**src/rtl/clk_div_cfg_ctrl.sv**
```systemverilog
// clk_div_cfg_ctrl: arbitrates two ratio requesters and sequences each ratio
// change into the programmable clock divider without glitches. The divider is
// gated, the ratio is loaded, the divider is re-enabled, the sequencer waits for
// the divider output to settle, and then the granted requester gets an ack.
//
// state  | meaning
// -------+---------------------------------------------------------------
// IDLE   | waiting for a request; arbitration happens here
// GATE   | clk_En held low for GATE_CYC clocks before the ratio changes
// LOAD   | new ratio written to Div_rat (clk_En still low)
// ENABLE | clk_En restored (ratio >= 2); wait S clocks for settling
// ACK    | one-clock ack pulse to the granted requester
module clk_div_cfg_ctrl #(
  parameter int unsigned GATE_CYC = 2,
  parameter logic [7:0]  RST_RAT  = 8'd8,
  parameter logic        RST_EN   = 1'b0
) (
  input  logic       ref_clk,
  input  logic       rst,
  input  logic       req_a,
  input  logic [7:0] rat_a,
  input  logic       req_b,
  input  logic [7:0] rat_b,
  output logic       ack_a,
  output logic       ack_b,
  output logic [7:0] Div_rat,
  output logic       clk_En,
  output logic       busy,
  output logic       gnt_b
);

  typedef enum logic [2:0] {
    ST_IDLE,
    ST_GATE,
    ST_LOAD,
    ST_ENABLE,
    ST_ACK
  } state_t;

  // Terminal count of the gating window (cnt runs 0..GATE_CYC-1).
  localparam logic [7:0] GATE_LAST = 8'(GATE_CYC - 1);

  state_t     state_q, state_d;
  logic [7:0] cnt_q, cnt_d;
  logic [7:0] rat_q, rat_d;
  logic [7:0] div_q, div_d;
  logic       en_q, en_d;
  logic       ack_a_q, ack_a_d;
  logic       ack_b_q, ack_b_d;
  logic       busy_q, busy_d;
  logic       gnt_b_q, gnt_b_d;

  logic       grant;
  logic       grant_b;
  logic [7:0] rat_sel;
  logic       rat_sel_en;
  logic       rat_q_en;
  logic [7:0] enable_last;

  assign grant      = req_a | req_b;
  assign rat_sel    = grant_b ? rat_b : rat_a;
  // Ratios 0 and 1 put the divider in bypass, so it stays disabled.
  assign rat_sel_en = (rat_sel >= 8'd2);
  assign rat_q_en   = (rat_q >= 8'd2);
  // Settling lasts R clocks for a real ratio and a single clock in bypass.
  // Largest value is 254, so the 8-bit counter never wraps before it.
  assign enable_last = rat_q_en ? (rat_q - 8'd1) : 8'd0;

  // Round-robin pick: a lone requester wins, contention goes to the one not served last.
  always_comb begin
    grant_b = req_b;
    if (req_a && req_b) begin
      grant_b = ~gnt_b_q;
    end
  end

  // Next-state and next-output computation for the change sequencer.
  always_comb begin
    state_d = state_q;
    cnt_d   = cnt_q;
    rat_d   = rat_q;
    div_d   = div_q;
    en_d    = en_q;
    gnt_b_d = gnt_b_q;

    unique case (state_q)
      ST_IDLE: begin
        if (grant) begin
          rat_d   = rat_sel;
          gnt_b_d = grant_b;
          if ((rat_sel == div_q) && (en_q == rat_sel_en)) begin
            // Divider already runs with the requested setting: just acknowledge.
            state_d = ST_ACK;
          end else begin
            en_d    = 1'b0;
            cnt_d   = 8'd0;
            state_d = ST_GATE;
          end
        end
      end

      ST_GATE: begin
        cnt_d = cnt_q + 8'd1;
        if (cnt_q == GATE_LAST) begin
          state_d = ST_LOAD;
        end
      end

      ST_LOAD: begin
        div_d   = rat_q;
        cnt_d   = 8'd0;
        state_d = ST_ENABLE;
      end

      ST_ENABLE: begin
        // Enable is restored one clock after the ratio load, never together with it.
        en_d = rat_q_en;
        if (cnt_q == enable_last) begin
          state_d = ST_ACK;
        end else begin
          cnt_d = cnt_q + 8'd1;
        end
      end

      ST_ACK: begin
        state_d = ST_IDLE;
      end

      default: begin
        state_d = ST_IDLE;
      end
    endcase

    ack_a_d = (state_d == ST_ACK) && !gnt_b_d;
    ack_b_d = (state_d == ST_ACK) && gnt_b_d;
    busy_d  = (state_d != ST_IDLE);
  end

  // State, counter, latched ratio and all outputs are registered together.
  always_ff @(posedge ref_clk or posedge rst) begin
    if (rst) begin
      state_q <= ST_IDLE;
      cnt_q   <= 8'd0;
      rat_q   <= 8'd0;
      div_q   <= RST_RAT;
      en_q    <= RST_EN;
      ack_a_q <= 1'b0;
      ack_b_q <= 1'b0;
      busy_q  <= 1'b0;
      gnt_b_q <= 1'b1;
    end else begin
      state_q <= state_d;
      cnt_q   <= cnt_d;
      rat_q   <= rat_d;
      div_q   <= div_d;
      en_q    <= en_d;
      ack_a_q <= ack_a_d;
      ack_b_q <= ack_b_d;
      busy_q  <= busy_d;
      gnt_b_q <= gnt_b_d;
    end
  end

  assign ack_a   = ack_a_q;
  assign ack_b   = ack_b_q;
  assign Div_rat = div_q;
  assign clk_En  = en_q;
  assign busy    = busy_q;
  assign gnt_b   = gnt_b_q;

endmodule

```
**config.mk**
```make
export PLATFORM = asap7
export DESIGN_NAME = clk_div_cfg_ctrl
export DESIGN_NICKNAME = d
export VERILOG_FILES = /design/src/rtl/clk_div_cfg_ctrl.sv
export SDC_FILE = /design/constraint.sdc
export NUM_CORES = 1
export LEC_CHECK = 0
export BUFFER_PORTS_ARGS = -buffer_cell BUFx4_ASAP7_75t_R
export CAP_MARGIN = 40
export CORE_UTILIZATION = 50
export CORNER = TC
export DETAILED_ROUTE_END_ITERATION = 10
export PLACE_DENSITY = 0.71
export SLEW_MARGIN = 20
export SYNTH_ARGS = -nofsm -noshare
export SYNTH_HDL_FRONTEND = slang
export SYNTH_SLANG_ARGS = --single-unit
```
**constraint.sdc**
```tcl
# times in ps, capacitances in fF
create_clock -name ref_clk -period 500 [get_ports ref_clk]
set_clock_uncertainty 5 [all_clocks]
set_input_delay 50 -clock ref_clk [delete_from_list [all_inputs] [get_ports ref_clk]]
set_output_delay 50 -clock ref_clk [all_outputs]
set_load 2 [all_outputs]
```
== Word level (Yosys, flattened, before mapping) ==
Cells that the tools add are included.

* Flip-flop bits (word level): 32
* Bits in latches: 0
* Memory bits (writable): 0
* Memory bits (read-only): 0
* Input bits: 20
* Output and inout bits: 13
* Word-level logic and storage cells: 55
* Memories: 0

* $add $sub $neg: 2
* Multiply operators: 0
* Div/mod/pow operators: 0
* Magnitude comparators: 2
* Equality and inequality tests: 11
* Shift-type cells: 0
* Muxes and demuxes: 17
* Bitwise gates (word level): 2
* Reduce and logical (&&, ||, !) cells: 12

{| class="wikitable"
|+ Operator list
! kind !! count
|-
| 2-to-1 mux 8 bit || 5
|-
| one-hot mux 8 bit (4 select lines) || 1
|-
| equality test 8 bit || 2
|-
| >= comparator 8 x 2 -> 1 bit, second input constant || 2
|-
| 2-to-1 mux 3 bit || 4
|-
| one-hot mux 3 bit (4 select lines) || 1
|-
| adder 8 x 1 -> 8 bit, second input constant || 1
|-
| equality test 8 x 1 -> 1 bit, second input constant || 1
|-
| subtractor 8 x 1 -> 8 bit, second input constant || 1
|-
| equality test 3 x 2 -> 1 bit, second input constant || 2
|-
| inequality test 2 bit, second input constant || 3
|-
| 2-to-1 mux 1 bit || 5
|-
| logical AND 1 bit || 4
|-
| AND reduction 4 bit || 1
|-
| nonzero test 4 bit || 1
|-
| equality test 3 x 1 -> 1 bit, second input constant || 1
|-
| equality test 3 bit, second input constant || 1
|-
| logical NOT 3 bit || 1
|-
| AND reduction 3 bit || 1
|-
| nonzero test 3 bit || 1
|-
| one-hot mux 1 bit (2 select lines) || 1
|-
| AND reduction 2 bit || 1
|-
| nonzero test 2 bit || 1
|-
| equality test 1 bit || 1
|-
| other kinds (3) || 3
|}

== Logic depth before layout (Yosys ltp) ==
Gate-level depths: netlist of run 1.

* Depth in word-level cells: 11
* Gate-level depth with buffers: 12
* Depth with buffers taken out: 9

== Worst setup path before layout of run 1 ==
Ideal clock, no wire load.

* Kind: register to register
* Start: register rat_q[3]
* End: register cnt_q[1]
* Library setup time: 18.8 ps
* Arrival time: 366.9 ps
* Data required time: 476.2 ps
* Setup slack: 109.3 ps
* Stages on the path, launching flop included: 12
* Buffers on the path: 2
* Clock period less this slack: 390.7 ps
* Cell sequence: DFFASRHQNx1 > BUFx6f > AND5x1 > XNOR2x2 > NAND3x1 > AND5x1 > AND5x2 > OA21x2 > OA211x2 > BUFx6f > AO21x1 > AO22x2

* Word-level cells in the longest chain between the ends: 5
* Elaborated cells on any way between the ends: 6
* Classes of those cells: add/sub: 1; order compare: 1; eq/ne: 2; mux: 1; reduce/logical: 1

{| class="wikitable"
|+ Ends and longest elaborated chain
! what !! RTL line !! source
|-
| from (decl) || 45 || <nowiki>logic [7:0] rat_q, rat_d;</nowiki>
|-
| from (signal assigned) || 154 || <nowiki>rat_q <= rat_d;</nowiki>
|-
| subtractor 8 x 1 -> 8 bit or >= comparator 8 x 2 -> 1 bit (tied branches) || 67, 64 ||
|-
| 2-to-1 mux 8 bit (*) || 67 || <nowiki>assign enable_last = rat_q_en ? (rat_q - 8'd1) : 8'd0;</nowiki>
|-
| equality test 8 bit (*) || 118 || <nowiki>if (cnt_q == enable_last) begin</nowiki>
|-
| inequality test 2 bit (no line) (*) || -- ||
|-
| AND reduction 4 bit (no line) (*) || -- ||
|-
| to (signal assigned) || 153 || <nowiki>cnt_q <= cnt_d;</nowiki>
|-
| to (decl) || 44 || <nowiki>logic [7:0] cnt_q, cnt_d;</nowiki>
|}

Every way passes the cells marked *; elsewhere a longest branch is shown, timed or not.
A chain may end at the register's enable or synchronous reset.

== Final worst setup path of run 1 ==
* Start: register rat_q[3]
* End: register cnt_q[2]

The elaborated chain is that of the path after synthesis.

==> results by group, run 1 <==
Clock network
  – H-tree Lvls: 2
  – Post_cts resized: 0
  – CTS tree: done
  – Post-CTS setup buffers: 0
  – Total CTS buffers: 5
  – Clock Latency Late Sink: just over 50 ps
  – Reg clk slew, reported paths: slightly above 30 ps
  – TritonCTS Sinks: 32
  – Clock root buffer: BUFx2
  – Hold Buf Count CTS: 0
  – Max clock buf depth: 2

Power and ir drop
  – Total power: approximately 0.47 mW
  – Switching Share: 0.3940
  – Clock share of power: 0.104
  – Sequential power share: 0.308
  – Power Density: 11970 mW/mm^2
  – Leak Pwr: around 28 nW
  – Combinational share of power: 0.589
  – Internal cell power: 0.2824 mW
  – Worst vdd ir: 2459 uV
  – Sw power: 0.1837 mW

Timing
  – Final min period: between 400 and 500 ps
  – Rel. slew slack: 0.4142
  – Fin. max-slew vios: 0
  – Crit share post-route: 0.8627
  – Peak Freq: 2318 MHz
  – Slew at the pin closest to its max-slew limit: about 190 ps
  – Final setup viols: 0
  – Setup TNS: 0 ps
  – RSZ-0062 raised after global routing: no
  – Final hold viol count: 0
  – Hold_ws: between 20 and 30 ps
  – Final WS setup: 68.67 ps

Min path
  – Hold path endpoint: busy
  – WHS Path Cells: 3
  – HP Start: req_a
  – Hold Crit Class: primary input to flip-flop

Worst setup path
  – Critical path data required time: between 500 and 600 ps
  – R2R Setup Slk: just under 70 ps
  – Worst flop-to-flop path endpoint: cnt_q[2]
  – Critical R2R Launch: rat_q[3]
  – Startpoint Class: flip-flop
  – WS Path Type: flip-flop to flip-flop
  – R2R depth: 9
  – CP max FO: 10
  – CP Capture Type: flip-flop
  – WP data arrival: 461 ps

Placed design
  – Post-DP Area: 38.23 um^2
  – Input/output buffers: 32
  – DP Worst Slack: 74.59 ps
  – Routability cong.: 0.5818
  – Hpwl dp: 465.6 um

Cells and area
  – Design area: 38.94 um^2
  – Ant diodes: 0
  – Area Growth Syn to Fin: 17.92%
  – Fill cells: 377
  – Register Area: 12.13 um^2
  – Multi-input gate area: 17.90 um^2
  – Final nets: 326
  – Layout cell share with drive strength beyond 1: 0.3791
  – Most frequent cells in the layout: 32 x DFFASRHQNx1, 32 x TIEHIx1, 32 x INVx1, 32 x BUFx4, 23 x OA21x2

Synthesis
  – YS warnings: 1
  – Synth Area per Inst: 0.1342 um^2
  – Synthesized flop and latch total: 32
  – Syn Inst Count: 246
  – Post-Syn Area: 33.02 um^2
  – Commonest register cell after synthesis: DFFASRHQNx1
  – Post-synthesis cell type count: 35
  – Async set-reset flop share out of synthesis: 1.000
  – Seq/Total Area, Yosys: 0.3673

Global routing
  – GRT Util Overall: 0.07688
  – Largest net degree at the start of global routing: 22
  – Grt ovf: 0
  – Vias in the first global route: 2215
  – First-pass GRT wire length: 991 um

Route
  – Final wirelength: around 600 um
  – Post-DR wirelength/cell: about 1.7 um
  – Via count: 2362
  – TritonRoute pass-1 iters: 3
  – Antenna-violating nets left: 0
  – Starting DRT DRC Count: 50
  – Vias per inst: between 6 and 7
  – DRC: 0

Job
  – Max_cap viols: 0

Floorplan
  – Initial Util: 0.5207
  – IO Pins: 33
  – Row count: 29
  – Die area: 102.5 um^2
  – Die X: 10.13 um
  – DIE HEIGHT: 10.13 um
  – Core area: 63.42 um^2

Status
  – Outcome: completed
metal layers:
metal,GRT usage,up-vias,routed length (um)
M1,-,927,-
M2,0.1751,1306,245
M3,0.1484,109,291
M4,0.02798,20,46
M5,0.02494,0,17
M6,0,0,0
M7,0,-,0
final cells by class:
cell class	instances	area share
tap	58	0.04343
inverter	32	0.03594
sequential	32	0.3115
multi-input combinational	166	0.4598
clock buffer	7	0.01835
timing repair buffer	37	0.09510
tie	32	0.03594
cell usage after synthesis (all sizes together) (2+ instances only):
master      n  area, um^2
DFFASRHQN  32       12.13
INV        32       1.400
OA21       23       2.347
AO21       21       1.866
NAND2      20       1.808
BUF        15       1.545
XNOR2      15       2.406
NOR2       11       1.021
OA211      10       1.166
AND3        9      0.7873
AND4        9      0.9185
OR3         9      0.7873
AND2        8      0.6998
AO22        7      0.9914
AND5        4      0.6415
OR2         4      0.3499
AOI21       3      0.3499
AO32        2      0.2333
OAI21       2      0.2333
OR5         2      0.2333
XOR2        2      0.3208
stage by stage:
step,utilization,cells
floorplan,-,277
global placement,0.6028,357
detailed placement,0.6028,357
CTS,0.6140,364
global route,0.6140,364
finish,0.6140,364
registers in the layout, summed over array words and instances, names as in the netlist:
| name | cells |
|---|---|
| busy | 1 |
| cnt_q | 8 |
| clk_En | 1 |
| ack_a | 1 |
| state_q | 3 |
| rat_q | 8 |
| gnt_b | 1 |
| Div_rat | 8 |
| ack_b | 1 |
worst max-delay path by stage:
| stage | start | end | slack [ps] | depth (start not counted) |
|---|---|---|---|---|
| 2_1_floorplan | rat_q[3] | cnt_q[1] | 109 | 11 |
| 3_3_place_gp | rat_q[3] | cnt_q[2] | 79 | 9 |
| 3_5_place_dp | rat_q[3] | cnt_q[2] | 75 | 9 |
| 4_1_cts | rat_q[3] | cnt_q[1] | 69 | 9 |
| 5_1_grt | rat_q[3] | cnt_q[5] | 55 | 9 |
| 6_report | rat_q[3] | cnt_q[2] | 69 | 9 |
logic make-up (layout without fill, tap and decap cells):
kind of cell	after synthesis	count (layout)	synth area share
DFF	32	32	0.3673
buffers and inverters	47	76	0.08918
other	1	32	0.001325
xor gates and xnor gates	17	17	0.08256
and+or+nand+nor	79	79	0.2322
AOI/OAI and AO/OA	70	70	0.2274
worst max-delay path: stages, from the launching register on:
cell and delay, ps:
DFFASRHQNx1 88, AND4x1 68, AND5x1 50, AOI211x1 13, AND5x1 29, AND5x2 23, OA21x2 28, OA211x2 55
NOR2x2 26, AO22x2 28
power by group through the flow:
stage | clock (mW) | sequential (mW) | combinational, mW
after floorplan | 0 | 0.131 | 0.259
after global placement | 0 | 0.146 | 0.273
after detailed placement | 0 | 0.146 | 0.273
after CTS | 0.0485 | 0.144 | 0.274
after global routing | 0.0514 | 0.146 | 0.287
final | 0.0483 | 0.144 | 0.274
Power figures use the tool's default switching activity.
==> run 2, diff against run 1 <==
--- a/config.mk
+++ b/config.mk
@@ -10,7 +10,9 @@
 export CORE_UTILIZATION = 50
 export CORNER = TC
 export DETAILED_ROUTE_END_ITERATION = 10
-export PLACE_DENSITY = 0.71
+export GPL_TIMING_DRIVEN = 0
+export PLACE_DENSITY = 0.74
+export REMOVE_ABC_BUFFERS = 1
 export SLEW_MARGIN = 20
 export SYNTH_ARGS = -nofsm -noshare
 export SYNTH_HDL_FRONTEND = slang
==> constraint.sdc (replaced) <==
# times in ps, capacitances in fF
create_clock -name ref_clk -period 380 [get_ports ref_clk]
set_clock_uncertainty 5 [all_clocks]
set_input_delay 38 -clock ref_clk [delete_from_list [all_inputs] [get_ports ref_clk]]
set_output_delay 38 -clock ref_clk [all_outputs]
set_load 2 [all_outputs]
==> results by group, run 2 (synthesized netlist as in run 1, its figures left out) <==
Worst setup path
  – Critical path data required time: 408 ps (-121 ps)
  – WP data arrival: 424 ps (-37 ps)
  – CP Capture Type: flip-flop
  – R2R Setup Slk: -16 ps (-84 ps)
  – Critical R2R Launch: rat_q[3]
  – Worst flop-to-flop path endpoint: cnt_q[1]
  – WS Path Type: flip-flop to flip-flop
  – CP bufs+invs: 0 (unchanged)
  – Critical Path Stages: 9 (unchanged)
  – Max incr delay on CP: 75 ps (-13 ps)
  – Crit path max-delay cell type: DFFASRHQNx1
  – Crit path cell chain: AND4x2 > AND4x1 > OR3x1 > AND5x1 > AND5x2 > OA21x2 > OA211x2 > AO21x1 > AO22x2
  – R2R depth: 9 (unchanged)
  – Top Family by Delay on Critical Path: simple AND/OR/NAND/NOR gates
  – Startpoint Class: flip-flop
  – CP max FO: 7 (-3)

Cells and area
  – Layout cell share with drive strength beyond 1: 0.4143 (+0.03525)
  – Multi-input gate area: 18.04 um^2 (+0.73%)
  – Area Growth Syn to Fin: 22.25%
  – Most frequent cells in the layout: 32 x DFFASRHQNx1, 32 x TIEHIx1, 32 x BUFx4
  – Fill cells: 355 (-5.8%)
  – Ant diodes: 0 (unchanged)
  – Non-Filler Instances: 379 (+4.1%)
  – Design area: 40.37 um^2 (+3.7%)
  – Register Area: 12.13 um^2 (unchanged)
  – Final nets: 341 (+4.6%)

Timing
  – RSZ-0062 raised after global routing: yes
  – Crit share post-route: 1.041 (+0.1783)
  – Fin. max-slew vios: 0 (unchanged)
  – Final hold viol count: 0 (unchanged)
  – Setup TNS: -106.9 ps (-106.9 ps)
  – Final setup viols: 8 (+8)
  – Final WS setup: -15.55 ps (-84.22 ps)
  – Final min period: 395.6 ps (-35.78 ps)
  – Slew at the pin closest to its max-slew limit: 167.7 ps (-19.80 ps)
  – Rel. slew slack: 0.4761 (+0.06187)
  – Peak Freq: 2528 MHz (+9.0%)

Floorplan
  – Row count: 29 (unchanged)
  – Die area: 102.5 um^2 (unchanged)
  – DIE HEIGHT: 10.13 um (unchanged)
  – IO Pins: 33 (unchanged)
  – Initial Util: 0.5207 (unchanged)
  – Die X: 10.13 um (unchanged)
  – Core area: 63.42 um^2 (unchanged)

Placed design
  – Post-DP Area: 37.81 um^2 (-1.1%)
  – Hpwl dp: 452.3 um (-2.9%)
  – DP Cell Count: 352 (-1.4%)
  – Input/output buffers: 32 (unchanged)
  – Routability cong.: 0.5390 (-7.4%)

Global routing
  – Grt ovf: 0 (unchanged)
  – Vias in the first global route: 2350 (+6.1%)
  – Largest net degree at the start of global routing: 33 (+50%)
  – GRT Util Overall: 0.07797 (+0.001085)
  – First-pass GRT wire length: 1017 um (+2.6%)

Clock network
  – Reg clk slew, reported paths: 30 ps (about the same)
  – H-tree Lvls: 2 (unchanged)
  – Clock root buffer: BUFx2
  – Clock Latency Late Sink: 50 ps (about the same)
  – Total CTS buffers: 5 (unchanged)
  – CTS tree: done
  – Max clock buf depth: 2 (unchanged)
  – TritonCTS Sinks: 32 (unchanged)

Status
  – Outcome: finished with violations
  – Failing checks: setup timing

Min path
  – HP Start: req_a
  – WHS Path Cells: 3 (unchanged)
  – Hold path endpoint: busy
  – Hold Crit Class: primary input to flip-flop

Route
  – Final wirelength: 618 um (+2.8%)
  – Post-DR wirelength/cell: 1.631 um (-1.2%)
  – TritonRoute pass-1 iters: 3 (unchanged)
  – Vias per inst: 6.683 (+3.0%)
  – Starting DRT DRC Count: 24 (-52%)
  – Via count: 2533 (+7.2%)
  – DRC: 0 (unchanged)
  – Antenna-violating nets left: 0 (unchanged)

Power and ir drop
  – Leak Pwr: 29.41 nW (+6.3%)
  – Total power: 0.6582 mW (+41%)
  – Power Density: 16300 mW/mm^2 (+36%)
  – Worst vdd ir: 3595 uV (+46%)

Job
  – Max_cap viols: 0 (unchanged)
run 2: repair_timing:
| item | CTS | global route |
|---|---|---|
| setup buffers | 17 | 2 |
| endpoints found under the hold margin | 0 | 0 |
| pin swaps | 20 | 6 |
| gates resized for setup | 1 | 0 |
| gates cloned | 1 | 0 |
| endpoints found under the setup margin | 9 | 8 |
| hold buffers | 0 | 0 |
run 2: worst max path at each step:
stage | from | endpoint
floorplan | rat_q[1] | cnt_q[7]
global placement | rat_q[1] | cnt_q[6]
detailed placement | rat_q[1] | cnt_q[1]
CTS | rat_q[3] | cnt_q[1]
global route | rat_q[3] | cnt_q[1]
finish | rat_q[3] | cnt_q[1]
run 2: area by class of cell:
cell class,instances,share of cell area
multi-input cells,167,0.4467
well taps,58,0.04189
repair buffers,51,0.1235
tie cells,32,0.03467
clock buffers,7,0.01770
inverters,32,0.03503
flip-flops and latches,32,0.3005
run 2: routing by layer:
metal	track usage	vias up	routed length (um)
M3	0.1627	143	316
M2	0.1651	1410	217
M4	0.02717	20	64
M7	0	-	0
M6	0	0	0
M5	0.02409	0	20
M1	-	960	-
run 2: power breakdown:
part / internal [mW] / switching, mW
registers: 0.144 / 0.0314
logic: 0.232 / 0.188
clock network: 0.0310 / 0.0325
run 2: stage by stage:
stage / hold WS (ps) / setup slack, ps / util
6_report: 16.03 / -15.55 / 0.6366
5_1_grt: 15.07 / -21.77 / 0.6366
4_1_cts: 16.18 / -12.81 / 0.6338
3_5_place_dp: 73.12 / -53.11 / 0.5961
3_3_place_gp: 72.18 / -52.10 / 0.5959
2_1_floorplan: 42.90 / -28.31 / -
run 2: worst min-delay path: cells and delay by family:
family	cells	cell delay, ps
AO/OA/AOI/OAI	1	12
AND/OR/NAND/NOR	1	15
buffers and inverters	1	23
==> run 3, diff against run 2 <==
==> constraint.sdc (replaced) <==
# times in ps, capacitances in fF
create_clock -name ref_clk -period 380 [get_ports ref_clk]
set_clock_uncertainty 5 [all_clocks]
set_input_delay 19 -clock ref_clk [delete_from_list [all_inputs] [get_ports ref_clk]]
set_output_delay 19 -clock ref_clk [all_outputs]
set_load 2 [all_outputs]
==> results by group, run 3 (synthesized netlist as in run 1, its figures left out) <==
Placed design
  – DP Cell Count: 352 (unchanged)
  – Input/output buffers: 32 (unchanged)
  – Routability cong.: 0.5390 (unchanged)
  – Post-DP Area: 37.81 um^2 (unchanged)
  – Hpwl dp: 452.3 um (unchanged)
  – DP Worst Slack: -53.11 ps (unchanged)

Floorplan
  – Core area: 63.42 um^2 (unchanged)
  – DIE HEIGHT: 10.13 um (unchanged)
  – Die X: 10.13 um (unchanged)
  – Row count: 29 (unchanged)
  – Die area: 102.5 um^2 (unchanged)
  – IO Pins: 33 (unchanged)
  – Initial Util: 0.5207 (unchanged)

Global routing
  – First-pass GRT wire length: 1019 um (+0.20%)
  – Largest net degree at the start of global routing: 33 (unchanged)
  – GRT Util Overall: 0.07811 (+0.0001432)
  – Grt ovf: 0 (unchanged)
  – Vias in the first global route: 2351 (+0.043%)

Worst setup path
  – Crit path cell chain: AND4x2 > AND4x1 > OR3x1 > AND5x1 > AND5x2 > OA21x2 > OA211x2 > AO21x1 > AO22x2
  – Top Family by Delay on Critical Path: simple AND/OR/NAND/NOR gates
  – WP data arrival: 424 ps (about the same)
  – Max incr delay on CP: 75 ps (about the same)
  – CP bufs+invs: 0 (unchanged)
  – Startpoint Class: flip-flop
  – CP Capture Type: flip-flop
  – Crit path max-delay cell type: DFFASRHQNx1
  – CP max FO: 7 (unchanged)
  – WS Path Type: flip-flop to flip-flop
  – Critical path data required time: 408 ps (about the same)

Route
  – Starting DRT DRC Count: 21 (-13%)
  – WL M3: 312 um (-1.3%)
  – M2 wire length: 217 um (unchanged)
  – Vias per inst: 6.616 (-1.0%)
  – Via count: 2514 (-0.75%)
  – Post-DR wirelength/cell: 1.621 um (-0.59%)
  – WL M4: 65 um (+1.6%)
  – DRC: 0 (unchanged)
  – TritonRoute pass-1 iters: 3 (unchanged)
  – Antenna-violating nets left: 0 (unchanged)
  – Final wirelength: 616 um (-0.32%)

Cells and area
  – Final nets: 342 (+0.29%)
  – Fill cells: 353 (-0.56%)
  – Layout cell share with drive strength beyond 1: 0.4161 (+0.001819)
  – Non-Filler Instances: 380 (+0.26%)
  – Area Growth Syn to Fin: 22.47%
  – Design area: 40.44 um^2 (+0.18%)
  – Ant diodes: 0 (unchanged)
  – Most frequent cells in the layout: 32 x DFFASRHQNx1, 32 x TIEHIx1, 32 x BUFx4

Clock network
  – Reg clk slew, reported paths: 30 ps (about the same)
  – TritonCTS Sinks: 32 (unchanged)
  – H-tree Lvls: 2 (unchanged)
  – Clock root buffer: BUFx2
  – Clock Latency Late Sink: 50 ps (about the same)
  – Total CTS buffers: 5 (unchanged)
  – CTS tree: done
  – Max clock buf depth: 2 (unchanged)

Timing
  – Final min period: 395.8 ps (+0.2092 ps)
  – Final setup viols: 8 (unchanged)
  – RSZ-0062 raised after global routing: yes
  – Peak Freq: 2527 MHz (about the same)
  – Final hold viol count: 5 (+5)
  – Rel. slew slack: 0.4788 (+0.002677)
  – Hold_ws: -1.479 ps (-17.51 ps)
  – Slew at the pin closest to its max-slew limit: 166.8 ps (-0.8567 ps)
  – Fin. max-slew vios: 0 (unchanged)
  – Final WS setup: -15.76 ps (-0.2092 ps)
  – Setup TNS: -110.5 ps (-3.595 ps)
  – Crit share post-route: 1.041 (about the same)

Power and ir drop
  – Worst vdd ir: 3597 uV (about the same)
  – Leak Pwr: 29.47 nW (+0.23%)
  – Power Density: 16260 mW/mm^2 (-0.24%)
  – Total power: 0.6578 mW (about the same)

Min path
  – Hold Crit Class: primary input to async pin

Status
  – Failing checks: hold timing, setup timing
  – Outcome: finished with violations

Job
  – Max_cap viols: 0 (unchanged)
-- run 3: through the flow --
| stage | hold slack [ps] | utilization |
|---|---|---|
| 2_1_floorplan | 23.90 | - |
| 3_3_place_gp | 54.83 | 0.5959 |
| 3_5_place_dp | 56.03 | 0.5961 |
| 4_1_cts | 1.189 | 0.6349 |
| 5_1_grt | 2.391 | 0.6377 |
| 6_report | -1.479 | 0.6377 |
-- run 3: final timing paths --
| path | startpoint | to | slack, ps | depth (start not counted) |
|---|---|---|---|---|
| worst max register to register | rat_q[3] | cnt_q[1] | -16 | 9 |
| max in group asynchronous | rst | Div_rat[3] | 299 | 2 |
| min in group ref_clk | req_b | busy | 3 | 3 |
| worst min-delay path | rst | busy | -1 | 2 |
| worst min register to register | Div_rat[7] | Div_rat[7] | 71 | 2 |
| worst max-delay path | rat_q[3] | cnt_q[1] | -16 | 9 |
-- run 3: repair_timing --
item                       4_1_cts  5_1_grt
hold endpoints to repair         2        0
pin swaps                       20        6
resized for setup                1        0
setup buffers                   17        2
setup endpoints to repair        9        8
hold buffers                     1        0
cloned                           1        0
-- run 3: final cells by class --
type / count / area, um^2 / share of cell area
Clock buffer: 7 / 0.7144 / 0.01766
Inverter: 32 / 1.414 / 0.03497
Multi-Input combinational cell: 167 / 18.04 / 0.4459
Sequential cell: 32 / 12.13 / 0.2999
Tap cell: 58 / 1.691 / 0.04182
Tie cell: 32 / 1.400 / 0.03461
Timing Repair Buffer: 52 / 5.059 / 0.1251
-- run 3: power breakdown --
group	internal, mW	switching [mW]
combinational	0.232	0.187
clock	0.0310	0.0324
sequential	0.144	0.0314
-- run 3: routing by layer --
metal  share of wire  vias up  GRT usage
M7                 0        -          0
M1                 -      962          -
M4              0.11       21    0.02717
M6                 0        0          0
M3              0.51      141     0.1627
M2              0.35     1390     0.1659
M5             0.032        0    0.02409
